### config.mk
export PLATFORM = asap7
export DESIGN_NAME = fifo_reader
export DESIGN_NICKNAME = d
export VERILOG_FILES = /design/src/rtl/fifo_reader.sv
export SDC_FILE = /design/constraint.sdc
export NUM_CORES = 1
export LEC_CHECK = 0
export CORE_MARGIN = 1.2
export CORE_UTILIZATION = 35
export CORNER = TC
export DETAILED_ROUTE_END_ITERATION = 8
export DONT_BUFFER_PORTS = 1
export PLACE_DENSITY_LB_ADDON = 0.12
export SLEW_MARGIN = 10
export SYNTH_ARGS = -nofsm -noshare
export SYNTH_HDL_FRONTEND = slang
export SYNTH_SLANG_ARGS = --single-unit
### constraint.sdc
# times in ps, capacitances in fF
create_clock -name clk -period 690 [get_ports clk]
set_input_delay 69 -clock clk [delete_from_list [all_inputs] [get_ports clk]]
set_output_delay 69 -clock clk [all_outputs]
set_load 0.5 [all_outputs]
### src/rtl/fifo_reader.sv
// fifo_reader: drains a registered-flag FIFO into a 4-entry skid buffer.
// Pops are credit-limited so words already requested always have a slot.
module fifo_reader #(
    parameter int data_width = 10,
    parameter int RD_LAT = 2,
    parameter int BUF_DEPTH = 4
) (
    input  logic                  clk,
    input  logic                  reset,
    input  logic                  empty_fifo,
    input  logic                  almost_empty_fifo,
    input  logic [data_width-1:0] FIFO_data_out,
    output logic                  pop,
    output logic [data_width-1:0] data_out,
    output logic                  valid_out,
    input  logic                  ready_in,
    output logic [15:0]           word_cnt,
    output logic                  error
);
    localparam int WW = $clog2(RD_LAT + 1);
    typedef enum logic [1:0] {IDLE, BURST, SINGLE, WAIT} state_t;
    state_t state, state_nxt;
    logic pop_nxt;
    logic [WW-1:0] wait_cnt, wait_nxt;
    logic [RD_LAT-1:0] inflight;
    logic [data_width-1:0] mem [4];
    logic [1:0] wp, rp;
    logic [2:0] occ;
    logic [3:0] infl_cnt, credit;
    logic wr, wr_ok, rd, have;
    assign wr = inflight[RD_LAT-1];
    assign wr_ok = wr && occ != 3'd4;
    assign valid_out = occ != 3'd0;
    assign rd = valid_out && ready_in;
    assign data_out = mem[rp];
    always_comb begin
        infl_cnt = 4'(pop);
        for (int i = 0; i < RD_LAT; i++) infl_cnt = infl_cnt + 4'(inflight[i]);
    end
    // Credit as seen by the next pop; a word leaving this cycle frees its slot in time.
    assign credit = 4'(BUF_DEPTH) + 4'(rd) - 4'(occ) - infl_cnt;
    assign have = credit != 4'd0;
    always_comb begin
        state_nxt = state;
        pop_nxt = 1'b0;
        wait_nxt = '0;
        case (state)
            IDLE: if (!empty_fifo && have) begin
                state_nxt = almost_empty_fifo ? SINGLE : BURST;
                pop_nxt = 1'b1;
            end
            BURST: if (empty_fifo || almost_empty_fifo) state_nxt = WAIT;
                   else pop_nxt = have;
            SINGLE: state_nxt = WAIT;
            WAIT: begin
                wait_nxt = wait_cnt + WW'(1);
                if (wait_cnt == WW'(RD_LAT - 1)) state_nxt = IDLE;
            end
            default: state_nxt = IDLE;
        endcase
    end
    always_ff @(posedge clk) begin
        if (!reset) begin
            state <= IDLE;
            pop <= 1'b0;
            wait_cnt <= '0;
        end else begin
            state <= state_nxt;
            pop <= pop_nxt;
            wait_cnt <= wait_nxt;
        end
    end
    always_ff @(posedge clk) begin
        if (!reset) begin
            inflight <= '0;
            wp <= 2'd0;
            rp <= 2'd0;
            occ <= 3'd0;
            word_cnt <= 16'd0;
            error <= 1'b0;
            for (int i = 0; i < 4; i++) mem[i] <= '0;
        end else begin
            inflight <= RD_LAT'({inflight, pop});
            if (wr_ok) begin
                mem[wp] <= FIFO_data_out;
                wp <= wp + 2'd1;
            end
            if (rd) begin
                rp <= rp + 2'd1;
                word_cnt <= word_cnt + 16'd1;
            end
            occ <= occ + 3'(wr_ok) - 3'(rd);
            if ((wr && occ == 3'd4) || (pop && empty_fifo)) error <= 1'b1;
        end
    end
endmodule

# [Yosys cells after proc, flatten, opt, wreduce, memory -nomap -nowiden]
# Memories as Yosys holds them, arrays and structs flattened. A register that Yosys moved wholly into a read port is not among the register bits.
# Index checks and enable logic that the tools add are counted.
[word_totals] reg_bits=31 mem_bits_rw=40 n_memories=1
[memory_table] memory="mem" words=4 word_bits=10 read_ports=1 rd_ports_with_merged_regs=1 write_ports=4 line="26" rtl="logic [data_width-1:0] mem [4];"
[op_classes] n_addsub=11 eq_ne=9 mux=17 n_reduce_logical=14
[ops] cell="adder 16 x 1 -> 16 bit (second input constant)" count=1
[ops] cell="two-way mux 2 bit" count=7
[ops] cell="two-way mux 10 bit" count=1
[ops] cell="OR reduction 10 bit" count=1
[ops] cell="case mux 2 bit (4 select lines)" count=1
[ops] cell="subtractor 4 x 3 -> 4 bit" count=2
[ops] cell="two-way mux 1 bit" count=7
[ops] cell="adder 2 x 1 -> 2 bit (second input constant)" count=3
[ops] cell="inequality test 2 bit (second input constant)" count=3
[ops] cell="logical AND 1 bit" count=5
[ops] cell="adder 3 x 1 -> 4 bit (first input constant)" count=1
[ops] cell="== test 2 x 1 -> 1 bit (second input constant)" count=2
[ops] cell="== test 2 bit (second input constant)" count=2
[ops] cell="nonzero test 4 bit" count=1
[ops] cell="adder 2 x 1 -> 3 bit" count=1
[ops] cell="adder 3 x 1 -> 3 bit" count=1
[ops] cell="== test 3 bit (second input constant)" count=1
[ops] cell="inequality test 3 bit (second input constant)" count=1
[ops] cell="AND reduction 3 bit" count=1
[ops] cell="nonzero test 3 bit" count=1
[ops] cell="subtractor 3 x 1 -> 3 bit" count=1
[ops] cell="adder 1 x 1 -> 2 bit" count=1
[ops] cell="logical NOT 2 bit" count=1
[ops] cell="logical OR 1 bit" count=2
[ops] cell="other kinds (3)" count=3

# [Logic depth before layout (Yosys ltp)]
# Gate-level depths: netlist (run 1).
[logic_depth] word_depth=9 ltp_mapped=9

# [Worst setup path before layout (run 1)]
# Ideal clock, no wire load.
[synth_path] path_type="register to register" startpoint="register occ[1]" endpoint="register occ[2]" setup_ps=17.7 arrival_ps=295.7 required_ps=672.3 path_slack_ps=376.6 path_stages_with_launch=10 synth_period_minus_slack_ps=313.4 path_cell_list="DFFHQNx1 > AND3x4 > INVx2 > AND2x4 > XNOR2x2 > NAND2x1 > FAx1 > XNOR2x2 > XNOR2x2 > AND2x2"
[synth_rtl] item="start: declaration" line="28" rtl="logic [2:0] occ;"
[synth_rtl] item="start signal: assignment" line="92" rtl="occ <= occ + 3'(wr_ok) - 3'(rd);"
[synth_rtl] item="nonzero test 3 bit" line="33" rtl="assign valid_out = occ != 3'd0;"
[synth_rtl] item="via valid_out" line="15" rtl="output logic valid_out,"
[synth_rtl] item="logical AND 1 bit" line="34" rtl="assign rd = valid_out && ready_in;"
[synth_rtl] item="subtractor 3 x 1 -> 3 bit" line="92"
# The timed path passes the listed nets, and every way through them passes these cells.
# A chain may end at the register's enable or synchronous reset.

==> summary.txt, run 1 <==
Least-Margin Pin Slew - 136 ps
Max Freq - 2.71 GHz
Max Cap Violations - 0
Worst skew pair latency - 64 ps
GRT Total Usage - 5.91%
Req. time, crit path - 621 ps
Core area - 139 um^2
CP endpoint kind - primary output
Peak VDD IR - 0.00127 V
Crit-path slowest cell - DFFHQNx1
RSZ-0062 raised after global routing - false
CP delay by family, top - flip-flops
Vias in the first global route - 3083
Wire length per cell - 1.96 um
Initial Utilization - 36.5%
First-pass GRT wire length - 1540 um
Post-Syn Instances - 407
Ant diodes - 0
Pre-Repair DR Iteration Count - 4
Hold Fails Final Rpt - 0
TritonCTS Sinks - 73
Grt total ovfl - 0
Final WL - 973 um
Root Driver - BUFx4
Crit-path cells - INVx1 -> OA211x2 -> AO21x1
Vias per Instance - 6.47
Tmin final - 370 ps
Die Wd - 14.4 um
Crit path DAT - 301 ps
Cell Count, Final, Fillers Out - 496
Syn_area_per_cell - 0.124 um^2
Area Overhead vs Synth - 6.80%
Layout net count - 422
Largest net degree at the start of global routing - 61
Setup_tns - 0 ps
Synth Cell Area - 50.6 um^2
Worst hold-check path type - in2reg
DRC - 0
Static Leak - 50.0 nW
GPL Wtd Cong - 0.507
Die Area - 208 um^2
Syn_nets - 424
Share of post-route cells with drive strength above 1 - 21.2%
Worst Path Max Fanout - 11
Io pins - 44
Num CTS Buffers - 9
Crit Path Category - reg2out
Post-synth top area share - 42.1%
#FFs+latches synth - 73
Synth area leader - DFFHQNx1
CP startpoint kind - flop
Syn. warnings - 1
Worst-path clk slew - 25 ps
Synth unique cells - 29
Worst path buffer plus inverter count - 1
Count of input and output buffers - 0
CTS H-tree depth - 3
Row Count - 43
Final Max Tran Viols - 0
CTS resizes - 0
Pwr/cell area - 5870 mW/mm^2
Relative slew slack - 57.6%
Main area contributors after synthesis - DFFHQNx1 (42%), AO21x1 (8.8%), AND3x1 (8.0%)
Clock skew - 3.78 ps
Period Utilization, post-route - 53.6%
Inst Count DP - 474
Status - finished clean
Final setup viols - 0
CTS Buffer Depth - 2
Total number of vias - 3207
Sequential share of the synthesized area - 42.1%
Remaining antenna violation count - 0
CP max stage delay - 96 ps
HPWL Detailed - 613 um
Initial drt markers - 96
Die height - 14.4 um
TritonCTS clock tree - built
[final timing paths]
path	start	to	slack, ps	cells past startpoint
hold / removal	FIFO_data_out[7]	mem[3][7]$_DFFE_PP_	5	1
setup / recovery	flop	data_out[7]	320	3
setup reg to reg	occ[1]$_SDFF_PN0_	occ[2]$_SDFF_PN0_	362	9
hold reg to reg	wait_cnt[0]$_SDFF_PN0_	wait_cnt[0]$_SDFF_PN0_	63	1
[flip-flops by register name, summed over array words and instances (netlist names), named ones only]
| name | cells |
|---|---|
| mem | 40 |
| word_cnt | 16 |
| occ | 3 |
| inflight | 2 |
| rp | 2 |
| state | 2 |
| wait_cnt | 2 |
| wp | 2 |
| error | 1 |
| pop | 1 |
[per-layer routing]
| metal | GRT usage (%) | vias to the layer above | routed length, um |
|---|---|---|---|
| M3 | 10.9 | 122 | 449 |
| M7 | 0 | - | 0 |
| M4 | 2.87 | 31 | 68 |
| M6 | 0 | 0 | 0 |
| M5 | 2.03 | 0 | 32 |
| M2 | 13.2 | 1736 | 423 |
| M1 | - | 1318 | - |
[layout make-up]
cell class                      instances  area, um^2
Multi-Input combinational cell        240        24.6
Sequential cell                        73        21.3
Inverter                               74        3.27
Timing Repair Buffer                    7       0.525
Clock inverter                          3       0.219
Fill cell                             688        84.5
Tap cell                               86        2.51
Clock buffer                           13        1.65
[placed cells by master (no fill, tap or decap), drive strengths merged]
| cell type | instances |
|---|---|
| FA | 2 |
| DFFHQN | 73 |
| OA211 | 17 |
| OA22 | 1 |
| OR3 | 9 |
| OR5 | 1 |
| AND5 | 1 |
| AOI21 | 1 |
| AND2 | 17 |
| AND4 | 1 |
| BUF | 20 |
| AO21 | 51 |
| OR2 | 7 |
| INV | 77 |
| OA21 | 5 |
| XOR2 | 3 |
| OR4 | 12 |
| OAI22 | 1 |
| OAI21 | 4 |
| NAND2 | 20 |
| AO22 | 10 |
| XNOR2 | 15 |
| AND3 | 47 |
| NOR2 | 15 |
[cells in the mapped netlist]
cell / n
OR3x1: 9
AND3x1: 46
BUFx2: 20
INVx1: 72
AND2x4: 5
OR5x1: 1
XNOR2x2: 9
INVx2: 2
OA21x2: 5
AOI21x1: 1
OAI22x1: 1
AND2x2: 12
OA211x2: 17
AND5x1: 1
OR2x2: 7
XOR2x2: 3
NOR2x1: 15
DFFHQNx1: 73
NAND2x1: 20
AO22x1: 10
AND3x4: 1
OA22x2: 1
XNOR2x1: 6
OR4x2: 2
OAI21x1: 4
AO21x1: 51
AND4x1: 1
FAx1: 2
OR4x1: 10
[stage by stage]
step	worst slack [ps]	total power [mW]	util (%)	area (um^2)	hold WS (ps)
global placement	363	0.232	37.3	51.7	62.3
CTS	316	0.320	38.7	53.6	1.99
global route	301	0.329	39.0	54.0	0.0183
floorplan	377	0.226	-	50.6	60.2
detailed placement	359	0.232	37.3	51.7	62.2
finish	320	0.317	39.0	54.0	5.28
[report_power, final]
part / switching (mW) / internal (mW)
sequential: 0.0114 / 0.139
clock: 0.0455 / 0.0459
combinational: 0.0342 / 0.0411
[timing repair]
| action | CTS | global route |
|---|---|---|
| hold buffers | 0 | 6 |
| setup buffers | 0 | 0 |
| hold endpoints to repair | 0 | 10 |
| endpoints found under the setup margin | 0 | 0 |
[cell families after synthesis]
family | share of synthesized area [%]
adder cells (fa/ha/maj) | 0.807
buffers and inverters | 9.34
flip-flops | 42.1
AO/OA/AOI/OAI | 18.1
AND/OR/NAND/NOR | 23.8
XOR/XNOR | 5.88
(Power assumes the default switching activity.)
==> run 2: changes to the inputs <==
Clock period 690 ps to 300 ps, I/O delays scaled along.
==> summary.txt, run 2 (synthesis results as in run 1) <==
Count of input and output buffers - 0
CTS Buffer Depth - 2
R2R Setup Slk - 0.7 ps
Remaining antenna violation count - 0
Initial Utilization - 36.5%
CP max stage delay - 66 ps
Grt total ovfl - 0
CTS H-tree depth - 3
Min Hold Slack - 7.96 ps
CP delay by family, top - flip-flops
Storage element area - 21.3 um^2
Wire length per cell - 1.86 um
Io pins - 44
Most common cell after layout, fill and taps aside - DFFHQNx1
Crit path DAT - 350 ps
Relative slew slack - 34.2%
Hold Fails Final Rpt - 0
Pwr/cell area - 13200 mW/mm^2
Root Driver - BUFx4
Sw frac - 28.8%
Row Count - 43
Clk pwr share - 26.0%
GRT Total Usage - 5.91%
Final Max Tran Viols - 0
Ant diodes - 0
Share of post-route cells with drive strength above 1 - 28.8%
Setup_tns - 0 ps
Layout net count - 463
DRC - 0
TritonCTS clock tree - built
Least-Margin Pin Slew - 211 ps
CP endpoint kind - flop
Worst R2R Start - occ[0]$_SDFF_PN0_
Gate power share - 29.6%
Area Overhead vs Synth - 13.1%
Register share of total power - 44.4%
Crit-path slowest cell - DFFHQNx1
First-pass GRT wire length - 1550 um
Worst-path clk slew - 23 ps
Critical Path Source - occ[0]$_SDFF_PN0_
Max Freq - 3.34 GHz
Die Wd - 14.4 um
Area occupied by multi-input gates - 24.6 um^2
Worst path buffer plus inverter count - 2
Max Cap Violations - 0
RSZ-0062 raised after global routing - true
GPL Wtd Cong - 0.512
Worst hold path startpoint - FIFO_data_out[2]
Worst hold-check path type - in2reg
Final setup viols - 0
Worst R2R Path Depth - 8
Clock skew - 3.62 ps
Crit-path cells - INVx2 -> FAx1 -> BUFx3 -> XOR2x2 -> AND3x1 -> OAI22x1 -> OA21x2 -> AND5x1
Status - finished clean
Static Leak - 54.6 nW
Crit Path Category - reg2reg
Critical Path Stages - 8
Worst skew pair latency - 63 ps
Die Area - 208 um^2
Initial drt markers - 111
Total number of vias - 3423
Num CTS Buffers - 9
Sw Pwr - 0.218 mW
Final WL - 999 um
Worst Path Max Fanout - 3
Tmin final - 299 ps
CP startpoint kind - flop
Hold Path Depth - 3
Vias in the first global route - 3184
Peak VDD IR - 0.00363 V
Core area - 139 um^2
TritonCTS Sinks - 73
HPWL Detailed - 632 um
Max reg flops - 40
Internal power - 0.539 mW
Largest net degree at the start of global routing - 57
Most frequent cells in the layout - DFFHQNx1 (73), INVx1 (71), AO21x1 (51)
Filler cell count - 711
Pre-Repair DR Iteration Count - 4
Most flop-heavy register - mem
Period Utilization, post-route - 99.8%
Die height - 14.4 um
Largest regs - mem (40), word_cnt (16), occ (3)
Req. time, crit path - 350 ps
Vias per Instance - 6.37
run 2: per-layer routing:
layer / share of wire, % / global-route usage (%) / wire, um / vias up
M1: - / - / - / 1399
M2: 46 / 14.1 / 461 / 1847
M3: 44 / 10.8 / 442 / 137
M4: 6.1 / 1.79 / 61 / 40
M5: 3.5 / 2.36 / 35 / 0
M6: 0 / 0 / 0 / 0
M7: 0 / 0 / 0 / -
run 2: power groups by stage:
stage / Sequential, mW / Clock, mW / Combinational (mW)
finish: 0.336 / 0.197 / 0.224
floorplan: 0.352 / 0 / 0.169
global placement: 0.349 / 0 / 0.201
CTS: 0.336 / 0.203 / 0.218
global route: 0.338 / 0.212 / 0.236
detailed placement: 0.349 / 0 / 0.203
run 2: cell type report:
class / count / share of cell area (%)
inverter: 74 / 5.78
clock buffer: 15 / 2.90
multi-input combinational: 240 / 43.1
tap: 86 / 4.38
timing repair buffer: 48 / 6.55
clock inverter: 1 / 0.127
sequential: 73 / 37.2
run 2: stage by stage:
| stage | cells | area [um^2] | total power [mW] | worst slack, ps | utilization, % |
|---|---|---|---|---|---|
| global placement | 482 | 52.5 | 0.550 | -5.57 | 37.9 |
| floorplan | 407 | 50.6 | 0.521 | -12.0 | - |
| CTS | 534 | 56.9 | 0.757 | 0.933 | 41.1 |
| global route | 537 | 57.2 | 0.785 | -8.30 | 41.3 |
| finish | 537 | 57.2 | 0.757 | 0.686 | 41.3 |
| detailed placement | 482 | 52.5 | 0.552 | -12.1 | 37.9 |
run 2: worst paths after layout:
check,endpoint
setup / recovery,pop$_SDFF_PN0_
hold / removal,mem[2][2]$_SDFFCE_PN0P_
setup reg to reg,pop$_SDFF_PN0_
hold reg to reg,wait_cnt[0]$_SDFF_PN0_
run 2: what timing repair did:
action                     in CTS  in global routing
hold endpoints to repair       69                  1
setup endpoints to repair       1                  3
pin swaps                       1                  2
setup buffers                   2                  2
hold buffers                   34                  1
gates resized for setup         0                  3
run 2: worst reg2reg max path, stage by stage, from the launching register on:
cell      delay (ps)
DFFHQNx1          66
INVx2             16
FAx1              51
BUFx3             26
XOR2x2            26
AND3x1            17
OAI22x1           21
OA21x2            27
AND5x1            38
==> run 3: changes to the inputs <==
Settings changed: ABC_AREA set to 1.
==> summary.txt, run 3 <==
Die height - 14.5 um
Worst skew pair latency - 63 ps
Syn_area_per_cell - 0.125 um^2
Simple-gate share of the synthesized area - 22.2%
Worst R2R Start - inflight[0]$_SDFF_PN0_
Initial drt markers - 76
Die Wd - 14.5 um
Worst R2R Path Depth - 9
Static Leak - 50.6 nW
Min Hold Slack - 2.66 ps
Sw frac - 31.7%
Wire length per cell - 1.88 um
Worst Path Max Fanout - 3
Post-synthesis adder-cell area fraction - 0.791%
Tmin final - 290 ps
Sequential share of the synthesized area - 41.3%
Status - finished clean
Async SR Flop Fraction - 0%
Post-synth top area share - 41.3%
Syn. warnings - 1
GPL Wtd Cong - 0.505
CP max stage delay - 62 ps
Top-count cell post-synth - INVx1
Synth area leader - DFFHQNx1
Wire length on M2 - 434 um
RSZ-0062 raised after global routing - true
Num CTS Buffers - 9
Crit Path Category - reg2reg
Crit-path cells - INVx2 -> FAx1 -> BUFx3 -> NOR2x1 -> AND4x1 -> AOI21x1 -> AOI21x1 -> NOR3x1 -> NOR2x1
Largest net degree at the start of global routing - 31
Syn_nets - 429
Top sig layer - M5
Req. time, crit path - 351 ps
Register share of total power - 41.3%
Worst hold-check path type - in2reg
Hold Path Depth - 3
Crit-path slowest cell - DFFHQNx1
Clock skew - 3.66 ps
First-pass GRT wire length - 1620 um
Gate power share - 31.5%
M4 routed WL - 77 um
Pwr/cell area - 13900 mW/mm^2
Top_reg_cell synth - DFFHQNx1
Clk pwr share - 27.2%
Io pins - 44
TritonCTS clock tree - built
#FFs+latches synth - 73
CP endpoint kind - flop
Crit path DAT - 341 ps
Root Driver - BUFx4
Worst Hold Path EP - state[0]$_SDFFE_PN0P_
Most frequent cells in the layout - INVx1 (80), DFFHQNx1 (73), AO21x1 (47)
Worst-path clk slew - 23 ps
Compound-Gate Fraction of Synth Area - 24.1%
Share of post-route cells with drive strength above 1 - 27.4%
Worst path buffer plus inverter count - 2
Least-Margin Pin Slew - 127 ps
TritonCTS Sinks - 73
R2R Setup Slk - 10 ps
Row Count - 44
Pre-Repair DR Iteration Count - 2
Synth Cell Area - 51.6 um^2
Layout net count - 465
Commonest cells post-synth - INVx1 (84), DFFHQNx1 (73), AO21x1 (47)
Worst slack at placement - 3.51 ps
CP startpoint kind - flop
Max Cap Violations - 0
Remaining antenna violation count - 0
Internal power - 0.550 mW
Largest family of logic cells by synthesized area - compound AO/OA/AOI/OAI gates
Die Area - 211 um^2
Most flop-heavy register - mem
Final setup margin - 10.3 ps
Period Utilization, post-route - 96.6%
Area Overhead vs Synth - 12.2%
Largest regs - mem (40), word_cnt (16), occ (3)
Main area contributors after synthesis - DFFHQNx1 (41%), AO22x2 (8.5%), AO21x1 (8.0%)
Most common cell after layout, fill and taps aside - INVx1
Final setup viols - 0
Total number of vias - 3389
Sw Pwr - 0.256 mW
Vias per Instance - 6.28
Initial Utilization - 35.9%
GRT Total Usage - 6.18%
Grt total ovfl - 0
CTS Buffer Depth - 2
Count of input and output buffers - 0
Post-Syn Instances - 412
Final WL - 1020 um
HPWL Detailed - 678 um
M3 wire length - 465 um
Max Freq - 3.45 GHz
Vias in the first global route - 3244
Final Max Tran Viols - 0
Max reg flops - 40
Relative slew slack - 60.3%
Ant diodes - 0
XOR/XNOR Fraction of Synth Area - 1.55%
DRC - 0
CP delay by family, top - simple AND/OR/NAND/NOR gates
CTS H-tree depth - 3
Synth unique cells - 32
Filler cell count - 732
RR Endpoint - state[1]$_SDFFE_PN0P_
Core area - 144 um^2
Peak VDD IR - 0.00316 V
Worst hold path startpoint - almost_empty_fifo
Hold Fails Final Rpt - 0
[run 3: through the flow]
step	TNS [ps]	power, mW	cells	area, um^2	util, %
floorplan	-44.1	0.564	412	51.6	-
global placement	0	0.587	497	53.8	37.5
detailed placement	0	0.588	497	53.8	37.5
CTS	0	0.811	539	57.7	40.2
global route	-1.52	0.838	540	57.9	40.3
finish	0	0.806	540	57.9	40.3
[run 3: cells by family (layout without fill, tap and decap cells)]
family	Yosys count	count (layout)
xor+xnor	5	5
flops	73	73
fa+ha+maj	2	2
buf+inv	101	141
simple gates	120	120
compound gates	111	111
[run 3: worst max-delay path by stage]
stage,endpoint,cells after the start,startpoint,slack (ps)
6_report,state[1]$_SDFFE_PN0P_,9,inflight[0]$_SDFF_PN0_,10
5_1_grt,state[1]$_SDFFE_PN0P_,9,inflight[0]$_SDFF_PN0_,-2
4_1_cts,data_out[4],4,flop,4
3_5_place_dp,state[1]$_SDFFE_PN0P_,8,inflight[1]$_SDFF_PN0_,4
3_3_place_gp,state[1]$_SDFFE_PN0P_,8,inflight[0]$_SDFF_PN0_,9
2_1_floorplan,state[1]$_SDFFE_PN0P_,8,occ[0]$_SDFF_PN0_,-30
[run 3: worst register-to-register path: stages, from the launching register on]
cell	delay [ps]
DFFHQNx1	62
INVx2	13
FAx1	61
BUFx3	26
NOR2x1	16
AND4x1	35
AOI21x1	14
AOI21x1	21
NOR3x1	18
NOR2x1	12
[run 3: layer usage]
layer / vias up / track usage [%]
M7: - / 0
M6: 0 / 0
M5: 0 / 2.66
M4: 33 / 2.43
M3: 129 / 11.4
M2: 1816 / 13.8
M1: 1411 / -
[run 3: repair_timing]
item,4_1_cts,5_1_grt
gates resized for setup,0,5
hold buffers,27,0
endpoints found under the hold margin,64,0
setup buffers,0,1
setup endpoints to repair,0,13
[run 3: power groups by stage]
| stage | logic (mW) | registers (mW) | clock network [mW] |
|---|---|---|---|
| 2_1_floorplan | 0.215 | 0.348 | 0 |
| 3_3_place_gp | 0.241 | 0.345 | 0 |
| 3_5_place_dp | 0.242 | 0.346 | 0 |
| 4_1_cts | 0.254 | 0.333 | 0.224 |
| 5_1_grt | 0.270 | 0.335 | 0.233 |
| 6_report | 0.254 | 0.333 | 0.219 |
[run 3: area by class of cell]
class / instances / area (um^2) / area share [%]
inverter: 87 / 4.01 / 6.93
multi-input combinational: 238 / 25.1 / 43.3
sequential: 73 / 21.3 / 36.8
clock buffer: 15 / 1.92 / 3.32
timing repair buffer: 39 / 3.02 / 5.21
tap: 88 / 2.57 / 4.43
